### src/rtl/game_pkg.sv
// Shared definitions for the memory-game stages (display/start and check).
package game_pkg;

    localparam int unsigned DISPLAY_CYCLE = 10;
    localparam int unsigned DATA_W        = 10;
    localparam int unsigned ADDR_W        = 4;
    localparam int unsigned SCORE_W       = 4;

    typedef enum logic [1:0] {
        IDLE     = 2'd0,
        WAIT_KEY = 2'd1,
        COMPARE  = 2'd2,
        DONE     = 2'd3
    } game_state_e;

endpackage

### src/rtl/key_edge.sv
// One-cycle rising-edge detector for a debounced key level.
module key_edge (
    input  logic clk,
    input  logic reset,
    input  logic key,
    output logic rise_c
);

    logic key_q;

    // Previous key level; tracked in every state so a held key never re-fires.
    always_ff @(posedge clk) begin
        if (reset) begin
            key_q <= 1'b0;
        end else begin
            key_q <= key;
        end
    end

    assign rise_c = key & ~key_q;

endmodule

### src/rtl/game_check.sv
// Replays the stored pattern sequence against player entries and scores the round.
module game_check #(
    parameter int unsigned DISPLAY_CYCLE = game_pkg::DISPLAY_CYCLE,
    parameter int unsigned DATA_W        = game_pkg::DATA_W,
    parameter int unsigned ADDR_W        = game_pkg::ADDR_W,
    parameter int unsigned SCORE_W       = game_pkg::SCORE_W
) (
    input  logic               clk,
    input  logic               reset,
    input  logic               start_check,
    input  logic               confirm_key,
    input  logic [DATA_W-1:0]  sw,
    input  logic [DATA_W-1:0]  rd_data,
    output logic [ADDR_W-1:0]  rn,
    output logic [DATA_W-1:0]  led,
    output logic [SCORE_W-1:0] score,
    output logic               busy,
    output logic               done,
    output logic               pass
);

    import game_pkg::*;

    localparam logic [ADDR_W-1:0]  LAST_IDX   = ADDR_W'(DISPLAY_CYCLE - 1);
    localparam logic [SCORE_W-1:0] FULL_SCORE = SCORE_W'(DISPLAY_CYCLE);

    game_state_e        state_q;
    game_state_e        state_d;
    logic [ADDR_W-1:0]  rn_d;
    logic [DATA_W-1:0]  led_d;
    logic [SCORE_W-1:0] score_d;
    logic               busy_d;
    logic               done_d;
    logic               pass_d;
    logic [DATA_W-1:0]  guess_q;
    logic [DATA_W-1:0]  guess_d;
    logic [DATA_W-1:0]  ref_q;
    logic [DATA_W-1:0]  ref_d;
    logic               key_rise_c;
    logic               match_c;
    logic [SCORE_W-1:0] score_inc_c;

    key_edge u_key_edge (
        .clk    (clk),
        .reset  (reset),
        .key    (confirm_key),
        .rise_c (key_rise_c)
    );

    // Exact full-width match of the captured guess against the stored pattern.
    assign match_c     = (guess_q == ref_q);
    assign score_inc_c = (match_c && (score < FULL_SCORE)) ? score + SCORE_W'(1) : score;

    // State and registered outputs; reset clears the round including the partial score.
    always_ff @(posedge clk) begin
        if (reset) begin
            state_q <= IDLE;
            rn      <= '0;
            led     <= '0;
            score   <= '0;
            busy    <= 1'b0;
            done    <= 1'b0;
            pass    <= 1'b0;
            guess_q <= '0;
            ref_q   <= '0;
        end else begin
            state_q <= state_d;
            rn      <= rn_d;
            led     <= led_d;
            score   <= score_d;
            busy    <= busy_d;
            done    <= done_d;
            pass    <= pass_d;
            guess_q <= guess_d;
            ref_q   <= ref_d;
        end
    end

    // Next state and next output values.
    always_comb begin
        state_d = state_q;
        rn_d    = rn;
        led_d   = led;
        score_d = score;
        busy_d  = busy;
        done_d  = done;
        pass_d  = pass;
        guess_d = guess_q;
        ref_d   = ref_q;

        case (state_q)
            IDLE: begin
                rn_d   = '0;
                led_d  = '0;
                busy_d = 1'b0;
                done_d = 1'b0;
                if (start_check) begin
                    state_d = WAIT_KEY;
                    score_d = '0;
                    busy_d  = 1'b1;
                    led_d   = sw;
                end
            end

            WAIT_KEY: begin
                busy_d = 1'b1;
                done_d = 1'b0;
                led_d  = sw;
                if (key_rise_c) begin
                    state_d = COMPARE;
                    guess_d = sw;
                    ref_d   = rd_data;
                end
            end

            COMPARE: begin
                score_d = score_inc_c;
                if (rn == LAST_IDX) begin
                    state_d = DONE;
                    busy_d  = 1'b0;
                    done_d  = 1'b1;
                    pass_d  = (score_inc_c == FULL_SCORE);
                    led_d   = {DATA_W{pass_d}};
                end else begin
                    state_d = WAIT_KEY;
                    rn_d    = rn + ADDR_W'(1);
                    led_d   = sw;
                end
            end

            DONE: begin
                busy_d = 1'b0;
                done_d = 1'b1;
                led_d  = {DATA_W{pass}};
                if (start_check) begin
                    state_d = WAIT_KEY;
                    rn_d    = '0;
                    score_d = '0;
                    busy_d  = 1'b1;
                    done_d  = 1'b0;
                    led_d   = sw;
                end
            end

            default: begin
                state_d = IDLE;
            end
        endcase
    end

    // Score can never pass the number of entries in a round.
    a_score_bound: assert property (@(posedge clk) disable iff (reset) score <= FULL_SCORE);

endmodule

### config.mk
export PLATFORM = ihp-sg13g2
export DESIGN_NAME = game_check
export DESIGN_NICKNAME = d
export VERILOG_FILES = /design/src/rtl/game_pkg.sv /design/src/rtl/key_edge.sv /design/src/rtl/game_check.sv
export SDC_FILE = /design/constraint.sdc
export NUM_CORES = 1
export LEC_CHECK = 0
export BUFFER_PORTS_ARGS = -buffer_cell sg13g2_buf_2
export CORE_UTILIZATION = 56
export CTS_CLUSTER_SIZE = 8
export DETAILED_ROUTE_END_ITERATION = 12
export GPL_ROUTABILITY_DRIVEN = 0
export PLACE_DENSITY = 0.83
export SETUP_SLACK_MARGIN = 0.3
export SKIP_CTS_REPAIR_TIMING = 1
export SYNTH_ARGS = -nofsm -noshare
export SYNTH_HDL_FRONTEND = slang
export SYNTH_HIERARCHICAL = 1
export SYNTH_SLANG_ARGS = --single-unit
export TNS_END_PERCENT = 50
### constraint.sdc
create_clock -name clk -period 1.55 [get_ports clk]
set_input_delay 0.0775 -clock clk [delete_from_list [all_inputs] [get_ports clk]]
set_output_delay 0.0775 -clock clk [all_outputs]
set_load 0.03 [all_outputs]
==> results of run 1 <==
[sequential cells by signal, summed over array words and instances (netlist names)]
| signal | flops |
|---|---|
| pass | 1 |
| rn | 4 |
| guess_q | 10 |
| led | 10 |
| done | 1 |
| ref_q | 10 |
| busy | 1 |
| score | 4 |
| u_key_edge/key_q | 1 |
| state_q | 2 |
[how the worst max path moves through the flow]
stage / startpoint / to / slack [ns] / depth (start not counted)
finish: score[1]$_SDFFE_PP0P_ / score[2]$_SDFFE_PP0P_ / 0.31 / 7
global route: score[1]$_SDFFE_PP0P_ / score[2]$_SDFFE_PP0P_ / 0.23 / 7
CTS: score[2]$_SDFFE_PP0P_ / pass$_SDFFE_PP0P_ / 0.28 / 5
detailed placement: score[1]$_SDFFE_PP0P_ / led[5]$_SDFF_PP0_ / 0.30 / 6
global placement: ref_q[9]$_SDFFE_PP0P_ / pass$_SDFFE_PP0P_ / 0.35 / 5
floorplan: score[1]$_SDFFE_PP0P_ / pass$_SDFFE_PP0P_ / 0.38 / 5
[layout make-up]
| cell class | instances | area, sq um |
|---|---|---|
| clock buffer | 9 | 130.6 |
| clock inverter | 4 | 21.77 |
| fill | 347 | 2041 |
| inverter | 5 | 27.22 |
| multi-input combinational | 185 | 1820 |
| sequential | 44 | 2157 |
| tie | 44 | 319.3 |
| timing repair buffer | 69 | 627.8 |
[per-stage QoR]
| step | cells | instance area [sq um] | hold slack (ns) |
|---|---|---|---|
| after floorplan | 293 | 4500 | 0.1279 |
| after global placement | 342 | 4864 | 0.2494 |
| after detailed placement | 342 | 4864 | 0.2526 |
| after CTS | 355 | 5017 | 0.01222 |
| after global routing | 360 | 5104 | 0.006131 |
| final | 360 | 5104 | 0.01602 |
[power by group through the flow]
stage               logic [mW]  registers [mW]  clock network (mW)
finish                   0.226            1.59               0.465
global route             0.247            1.59               0.525
CTS                      0.204            1.59               0.479
detailed placement       0.203            1.61                   0
global placement         0.198            1.61                   0
floorplan                0.141            1.62                   0
[Yosys cell counts (2+ instances only)]
library cell  count
nor2_1            9
nor3_1            4
nor4_2            3
nand2b_1          8
dfrbpq_1         44
buf_1             9
inv_1             5
nor2b_2           3
nand2_1          51
tiehi             2
mux2_1            3
a221oi_1          2
a21oi_1          42
buf_8             5
or3_2             2
and4_1            2
nor2b_1           3
o21ai_1           9
xnor2_1          11
nand3_1          14
nand4_1           3
a21o_1           11
[kinds of logic (layout without fill, tap and decap cells)]
kind of cell,count (synthesis),in the layout,synth area share [%]
simple gates,106,106,22.49
compound gates,65,65,15.31
flops,44,44,51.38
buf+inv,20,87,5.363
xor+xnor,11,11,3.806
mux,3,3,1.298
other cells,2,44,0.3460
[layout by cell type (no fill, tap or decap), types with 2 or more instances in the layout]
master	instances
buf_1	17
and4_1	2
nand2b_1	7
nand3_1	14
nor3_1	3
xnor2_1	11
nand4_1	3
a21o_1	11
a221oi_1	2
nor4_2	3
o21ai_1	9
nor2_1	8
or3_2	2
mux2_1	3
nor2b_1	3
buf_2	48
inv_1	9
nand2_1	50
tiehi	44
nor3_2	2
buf_4	11
nor2b_2	3
a21oi_1	42
dfrbpq_1	43
[worst reg2reg max path: stages (launching register included)]
cell      delay (ns)
dfrbpq_1        0.23
o21ai_1         0.13
nand4_1         0.12
buf_2           0.12
buf_1           0.08
nor4_2          0.14
mux2_1          0.20
a21o_1          0.11
[metal layers]
layer,track usage (%),up-vias,part of all wire [%]
Metal1,-,1064,-
Metal5,0,-,0
Metal3,11.18,44,43
Metal2,18.84,849,54
Metal4,0,0,3.0
==> summary.txt, run 1 <==
Detailed routing
  – Drt drc: 0
  – Final WL: 7492 um
  – DR vias: 1,957
  – Metal2 WL: 4029 um
  – Routed Antenna Nets: 0
  – Metal3 WL post-DR: 3240 um
  – Pre-Repair DR Iteration Count: 4
  – WL Metal4: 222 um
  – Vias/cell: 5.436
  – DR WL/cell: 20.81 um
  – Initial DRC count: 109

Logic synthesis
  – Synth top area cells: dfrbpq_1 51%, a21oi_1 9.1%, nand2_1 8.8%
  – Syn avg cell area: 16.71 sq um
  – Predominant post-synthesis flop cell: dfrbpq_1
  – Post-Syn Instances: 251
  – Warnings from Yosys: 4
  – Yosys top cell area share: 51.38%
  – Post-Syn Area: 4195 sq um
  – Post-synthesis cell type count: 28
  – Sequential area share after synthesis: 51.38%
  – Yosys reg bits: 44
  – Synth area leader: dfrbpq_1

Die
  – Die height: 121.6 um
  – Starting utilization of the core area: 58.71%
  – Die Width: 121.6 um
  – Placement row count: 22
  – Num tapcells: 0
  – Io pins: 45
  – Die area: 14,770 sq um
  – CORE AREA: 7145 sq um

Placement
  – Dpl hpwl: 5963 um
  – Pre-CTS setup slack: 0.3038 ns
  – Port bufs: 44

Run
  – Max cap viols: 0

Timing
  – Actual slew at the worst max-slew pin: 0.2476 ns
  – Min Tclk post-route: 1.238 ns
  – Max-slew violations: 0
  – Final worst slack: 0.3116 ns
  – Setup TNS: 0 ns
  – Max-fanout violation count: 0
  – RSZ-0062 raised after global routing: yes
  – Final Hold Vio Count: 0
  – Max Freq: 807.5 MHz
  – Worst slew margin: 90.13%
  – Skew final: 0.001926 ns
  – Final Cycle Share: 79.90%
  – # setup viols final: 0

Final layout
  – Layout area overhead: 21.67%
  – ANT cells: 0
  – Fin util: 71.43%
  – Layout net count: 382
  – Share of layout cells above drive strength 1: 20.56%

Critical path
  – Startpoint types: flip-flop
  – Slowest CP cell: dfrbpq_1
  – WP data required: 1.67 ns
  – Reg2reg setup slack: 0.31 ns
  – Crit path capture type: flip-flop
  – Worst r2r src: score[1]$_SDFFE_PP0P_
  – Critical path, cell by cell: o21ai_1, nand4_1, buf_2, buf_1, nor4_2, mux2_1, a21o_1
  – Reg-to-Reg End: score[2]$_SDFFE_PP0P_
  – Sum of buffers and inverters on the critical path: 2
  – Critical path class: reg -> reg
  – Top cell family by delay on the critical path: simple AND/OR/NAND/NOR gates
  – Worst Reg-to-Reg Cells: 7
  – Crit path largest cell delay: 0.23 ns
  – CP Max Fanout: 6
  – CP arrival: 1.35 ns

Clock tree
  – CTS tree: built
  – CTS root buffer: buf_4
  – CTS Buffer Depth: 2
  – H-tree depth: 3
  – Clock slew at reported path FFs: 0.04 ns
  – Clock latency on the worst-skew pair: 0.23 ns
  – Sink Count: 44
  – TritonCTS buffer count: 9

Power and ir drop
  – Worst vdd ir: 3179 uV
  – Int Power: 1.894 mW
  – Static Leak: 149.8 nW
  – Switching Share: 16.97%
  – Fraction of power consumed by sequential logic: 69.7%
  – Clk network pwr share: 20.4%
  – Logic pwr share: 9.9%
  – Pwr Density: 446.9 nW/um^2
  – Total chip power: 2.281 mW
  – Psw: 387.1 uW

Worst hold path
  – HP Start: rd_data[9]
  – Worst hold path depth: 3
  – Hold EP: ref_q[9]$_SDFFE_PP0P_
  – Hold crit path type: in -> reg

Status
  – Status: finished clean

GRT
  – Total GRT Usage: 7.282%
  – Initial antenna violation count: 0
  – Largest net degree at the start of global routing: 9
  – First-pass GRT wire length: 11,850 um
  – Grt total ovfl: 0
  – Number of global-route vias before repair: 1,961
Power figures use the tool's default switching activity.
==> inputs of run 2 (changes only) <==
Settings changed: CORE_UTILIZATION 56 to 50, PLACE_DENSITY 0.83 to 0.78.
Clock period 1.55 ns to 1 ns, I/O delays scaled along.
==> summary.txt, run 2 (synthesis results as in run 1) <==
Status
  – Status: finished, violations left
  – Violated checks: setup timing

Die
  – Io pins: 45 (unchanged)
  – Die height: 126.6 um (+4.2%)
  – Die Width: 126.6 um (+4.2%)
  – Placement row count: 23 (+4.5%)
  – CORE AREA: 7929 sq um (+11%)
  – Num tapcells: 0 (unchanged)
  – Starting utilization of the core area: 52.91% (-5.8 points)
  – Die area: 16,030 sq um (+8.5%)

Timing
  – Max-fanout violation count: 0 (unchanged)
  – RSZ-0062 raised after global routing: yes
  – Max Freq: 798.0 MHz (-1.2%)
  – Max-slew violations: 0 (unchanged)
  – Final worst slack: -0.2531 ns (-0.5647 ns)
  – Final Hold Vio Count: 0 (unchanged)
  – Min Tclk post-route: 1.253 ns (+0.01474 ns)
  – Worst slew margin: 91.98% (+1.8 points)
  – Final Cycle Share: 125.3% (+45 points)
  – # setup viols final: 15 (+15)
  – Skew final: 0.01048 ns (+0.008555 ns)
  – Actual slew at the worst max-slew pin: 0.2012 ns (-0.04638 ns)

Critical path
  – WP data required: 1.10 ns (-0.57 ns)
  – CP arrival: 1.35 ns (about the same)
  – CP Max Fanout: 2 (-4)
  – Critical path class: reg -> reg
  – CP dominant cell by count: buf_1
  – Slowest CP cell: dfrbpq_2
  – Startpoint types: flip-flop
  – Crit path largest cell delay: 0.19 ns (-0.04 ns)
  – Crit path capture type: flip-flop
  – Critical path, cell by cell: o21ai_1, nand4_1, buf_1, nor4_2, buf_1, nand2_2, a221oi_1

GRT
  – Total GRT Usage: 7.525% (+0.24 points)
  – Grt total ovfl: 0 (unchanged)
  – First-pass GRT wire length: 13,350 um (+13%)
  – Largest net degree at the start of global routing: 9 (unchanged)
  – Initial antenna violation count: 0 (unchanged)
  – Number of global-route vias before repair: 2,232 (+14%)

Detailed routing
  – Metal2 WL: 6081 um (+51%)
  – DR WL/cell: 23.21 um (+12%)
  – Initial DRC count: 113 (+3.7%)
  – Routed Antenna Nets: 0 (unchanged)
  – Drt drc: 0 (unchanged)
  – WL Metal4: 749 um (+240%)
  – Pre-Repair DR Iteration Count: 4 (unchanged)
  – DR vias: 2,452 (+25%)
  – Max layer used: Metal5
  – Metal3 WL post-DR: 3735 um (+15%)
  – Final WL: 10,580 um (+41%)
  – Vias/cell: 5.377 (-1.1%)

Final layout
  – Layout area overhead: 58.00%
  – Multi-input gate area: 2052 sq um (+13%)
  – Layout net count: 475 (+24%)
  – Most common cell after layout, fill and taps aside: buf_1
  – Register area: 2168 sq um (+0.50%)
  – ANT cells: 0 (unchanged)
  – Regs by FF count: guess_q x10, led x10, ref_q x10
  – Share of layout cells above drive strength 1: 33.77% (+13 points)
  – Final non-filler cell total: 456 (+27%)
  – # fillers: 271 (-22%)
  – Most frequent cells in the layout: 68 x buf_1, 50 x buf_2, 44 x tiehi, 37 x dfrbpq_1, 27 x nand2_1

Power and ir drop
  – Worst vdd ir: 5932 uV (+87%)
  – Total chip power: 3.859 mW (+69%)
  – Pwr Density: 582.2 nW/um^2 (+30%)
  – Static Leak: 145.2 nW (-3.1%)

Run
  – Max cap viols: 0 (unchanged)

Placement
  – Port bufs: 44 (unchanged)
  – Placed cell count: 405 (+18%)
  – Dpl hpwl: 6622 um (+11%)

Clock tree
  – TritonCTS buffer count: 9 (unchanged)
  – CTS tree: built
  – Sink Count: 44 (unchanged)
  – CTS root buffer: buf_4
  – Clock slew at reported path FFs: 0.05 ns (about the same)
  – CTS Buffer Depth: 2 (unchanged)
  – H-tree depth: 3 (unchanged)
  – Clock latency on the worst-skew pair: 0.24 ns (about the same)

Worst hold path
  – Hold crit path type: in -> reg
## run 2: cell count changes in the layout (fill, tap and decap cells not counted), moves of 3 or more
| cell | change |
|---|---|
| dfrbpq_2 | +6 |
| buf_8 | +15 |
| nand2_2 | +23 |
| a21oi_1 | -23 |
| buf_4 | +3 |
| buf_16 | +3 |
| dlygate4sd3_1 | +22 |
| buf_1 | +51 |
| a21oi_2 | +23 |
| nand2_1 | -23 |
| dfrbpq_1 | -6 |
## run 2: critical path: cells and delay by family (launching register included)
kind,cells,cell delay [ns]
compound gates,2,0.28
buf+inv,2,0.24
flops,1,0.19
simple gates,3,0.41
## run 2: cell type report
cell class | instances | share of cell area [%]
clock inverters | 4 | 0.3285
flip-flops and latches | 44 | 32.71
repair buffers | 162 | 28.47
tie cells | 44 | 4.818
inverters | 5 | 0.4106
clock buffers | 12 | 2.299
multi-input cells | 185 | 30.96
## run 2: path summary, 6_finish.rpt
kind	start	to	slack, ns	cells past startpoint
worst min register to register	pass$_SDFFE_PP0P_	pass$_SDFFE_PP0P_	0.33	2
worst min-delay path	sw[1]	led[1]$_SDFF_PP0_	0.03	3
worst max register to register	score[1]$_SDFFE_PP0P_	score[3]$_SDFFE_PP0P_	-0.25	7
worst max-delay path	score[1]$_SDFFE_PP0P_	score[3]$_SDFFE_PP0P_	-0.25	7
## run 2: through the flow
step                cell area (sq um)  setup slack, ns  setup TNS (ns)  hold slack [ns]  util [%]
CTS                              5692          -0.1847          -2.167         -0.02910     71.78
finish                           6628          -0.2531          -3.369          0.03117     83.59
global route                     6628          -0.3688          -4.760         0.008811     83.59
floorplan                        4567          -0.1354         -0.8180           0.1004         -
detailed placement               5518          -0.1735          -1.842           0.2233     69.59
global placement                 5518          -0.1202          -1.208           0.2195     69.59
## run 2: where the power goes
group          internal [mW]  switching, mW
sequential              2.44         0.0210
combinational          0.305          0.286
clock                  0.377          0.427
total                   3.13          0.733
## run 2: per-layer routing
metal	vias up	global-route usage (%)
Metal3	101	11.13
Metal1	1256	-
Metal5	-	0
Metal4	4	0.4749
Metal2	1091	19.59
==> inputs of run 3 (changes only) <==
Settings changed: CORE_ASPECT_RATIO from default to 0.9, CORE_MARGIN from default to 24.
==> summary.txt, run 3 (synthesis results as in run 1) <==
Critical path
  – Reg-to-Reg End: led[3]$_SDFF_PP0_
  – CP arrival: 1.33 ns (-0.02 ns)
  – Worst r2r src: guess_q[2]$_SDFFE_PP0P_
  – WP data required: 1.11 ns (about the same)
  – Worst Reg-to-Reg Cells: 7 (unchanged)
  – CP Max Fanout: 8 (+6)
  – Startpoint types: flip-flop
  – Crit path capture type: flip-flop
  – Reg2reg setup slack: -0.22 ns (+0.04 ns)
  – Critical path class: reg -> reg

Final layout
  – Most frequent cells in the layout: 65 x buf_1, 47 x buf_2, 44 x tiehi, 36 x dfrbpq_1, 32 x nand2_2
  – Post-Layout Inst Area: 6610 sq um (-0.27%)
  – Layout area overhead: 57.57%
  – Layout net count: 468 (-1.5%)
  – Regs by FF count: guess_q x10, led x10, ref_q x10
  – Most common cell after layout, fill and taps aside: buf_1
  – Share of layout cells above drive strength 1: 37.42% (+3.6 points)
  – ANT cells: 0 (unchanged)
  – Fin util: 82.38% (-1.2 points)
  – Final non-filler cell total: 449 (-1.5%)

Detailed routing
  – DR vias: 2,491 (+1.6%)
  – Pre-Repair DR Iteration Count: 4 (unchanged)
  – DR WL/cell: 23.99 um (+3.4%)
  – Vias/cell: 5.548 (+3.2%)
  – Initial DRC count: 246 (+120%)
  – WL Metal4: 718 um (-4.1%)
  – Final WL: 10,770 um (+1.8%)
  – Metal3 WL post-DR: 4246 um (+14%)
  – Routed Antenna Nets: 0 (unchanged)
  – Drt drc: 0 (unchanged)
  – Metal2 WL: 5797 um (-4.7%)

Placement
  – Dpl hpwl: 6877 um (+3.9%)
  – Area after DPL: 5394 sq um (-2.2%)
  – Placed cell count: 397 (-2.0%)
  – Pre-CTS setup slack: -0.1543 ns (+0.01919 ns)
  – Port bufs: 44 (unchanged)

Timing
  – Min Tclk post-route: 1.215 ns (-0.03793 ns)
  – # setup viols final: 17 (+2)
  – Setup TNS: -2.987 ns (+0.3819 ns)
  – Max-slew violations: 0 (unchanged)
  – Actual slew at the worst max-slew pin: 0.2697 ns (+0.06855 ns)
  – Final worst slack: -0.2152 ns (+0.03793 ns)
  – Skew final: 0.007899 ns (-0.002582 ns)
  – Hold_ws: 0.06023 ns (+0.02906 ns)
  – Max Freq: 822.9 MHz (+3.1%)
  – Final Cycle Share: 121.5% (-3.8 points)
  – Max-fanout violation count: 0 (unchanged)
  – RSZ-0062 raised after global routing: yes
  – Worst slew margin: 89.24% (-2.7 points)
  – Final Hold Vio Count: 0 (unchanged)

Status
  – Violated checks: setup timing
  – Status: finished, violations left

Clock tree
  – TritonCTS buffer count: 9 (unchanged)
  – Clock slew at reported path FFs: 0.05 ns (about the same)
  – Sink Count: 44 (unchanged)
  – CTS root buffer: buf_4
  – H-tree depth: 3 (unchanged)
  – Clock latency on the worst-skew pair: 0.24 ns (about the same)
  – CTS Buffer Depth: 2 (unchanged)
  – CTS tree: built

GRT
  – Initial antenna violation count: 0 (unchanged)
  – Total GRT Usage: 6.350% (-1.2 points)
  – Grt total ovfl: 0 (unchanged)
  – Largest net degree at the start of global routing: 9 (unchanged)
  – Number of global-route vias before repair: 2,250 (+0.81%)
  – First-pass GRT wire length: 13,710 um (+2.7%)

Power and ir drop
  – Total chip power: 3.844 mW (-0.40%)
  – Pwr Density: 581.5 nW/um^2 (-0.12%)
  – Worst vdd ir: 6086 uV (+2.6%)
  – Static Leak: 146.0 nW (+0.59%)

Worst hold path
  – HP Start: sw[3]
  – Worst hold path depth: 3 (unchanged)
  – Hold EP: led[3]$_SDFF_PP0_
  – Hold crit path type: in -> reg

Die
  – Die Width: 144.6 um (+14%)
  – CORE AREA: 8023 sq um (+1.2%)
  – Placement row count: 22 (-4.3%)
  – Die height: 134.9 um (+6.6%)
  – Num tapcells: 0 (unchanged)
  – Starting utilization of the core area: 52.28% (-0.62 points)
  – Die area: 19,500 sq um (+22%)
  – Io pins: 45 (unchanged)

Run
  – Max cap viols: 0 (unchanged)
-- run 3: cell count changes in the layout (fill, tap and decap cells not counted), sizes merged --
cell,delta
buf,-5
dlygate4sd3,-2
-- run 3: layout make-up --
class	count	area [sq um]
sequential	44	2170
clock buffer	12	152.4
inverter	5	32.66
clock inverter	4	21.77
timing repair buffer	155	1798
fill	302	1413
tie	44	319.3
multi-input combinational	185	2116
-- run 3: worst max-delay path, cell delays in order, from the launching register on --
cell	delay, ns
dfrbpq_1	0.21
xnor2_1	0.12
nand4_1	0.16
buf_4	0.13
nor4_2	0.20
nor3_2	0.11
buf_8	0.11
a21oi_2	0.06
-- run 3: how the worst max path moves through the flow --
| stage | endpoint | start | slack, ns | depth (start not counted) |
|---|---|---|---|---|
| after floorplan | score[2]$_SDFFE_PP0P_ | score[2]$_SDFFE_PP0P_ | -0.14 | 5 |
| after global placement | score[2]$_SDFFE_PP0P_ | ref_q[2]$_SDFFE_PP0P_ | -0.12 | 6 |
| after detailed placement | led[3]$_SDFF_PP0_ | guess_q[6]$_SDFFE_PP0P_ | -0.15 | 8 |
| after CTS | led[3]$_SDFF_PP0_ | guess_q[6]$_SDFFE_PP0P_ | -0.18 | 8 |
| after global routing | led[4]$_SDFF_PP0_ | guess_q[6]$_SDFFE_PP0P_ | -0.29 | 8 |
| final | led[3]$_SDFF_PP0_ | guess_q[2]$_SDFFE_PP0P_ | -0.22 | 7 |
-- run 3: report_power, final --
group	internal [mW]	switching (mW)
Combinational	0.293	0.289
Sequential	2.44	0.0207
Clock	0.376	0.420
Total	3.11	0.730
-- run 3: routing by layer --
metal,vias up,share of wire (%),GRT usage [%]
Metal1,1244,-,-
Metal4,4,6.7,0.1692
Metal5,-,0.093,0
Metal2,1124,54,16.15
Metal3,119,39,9.950
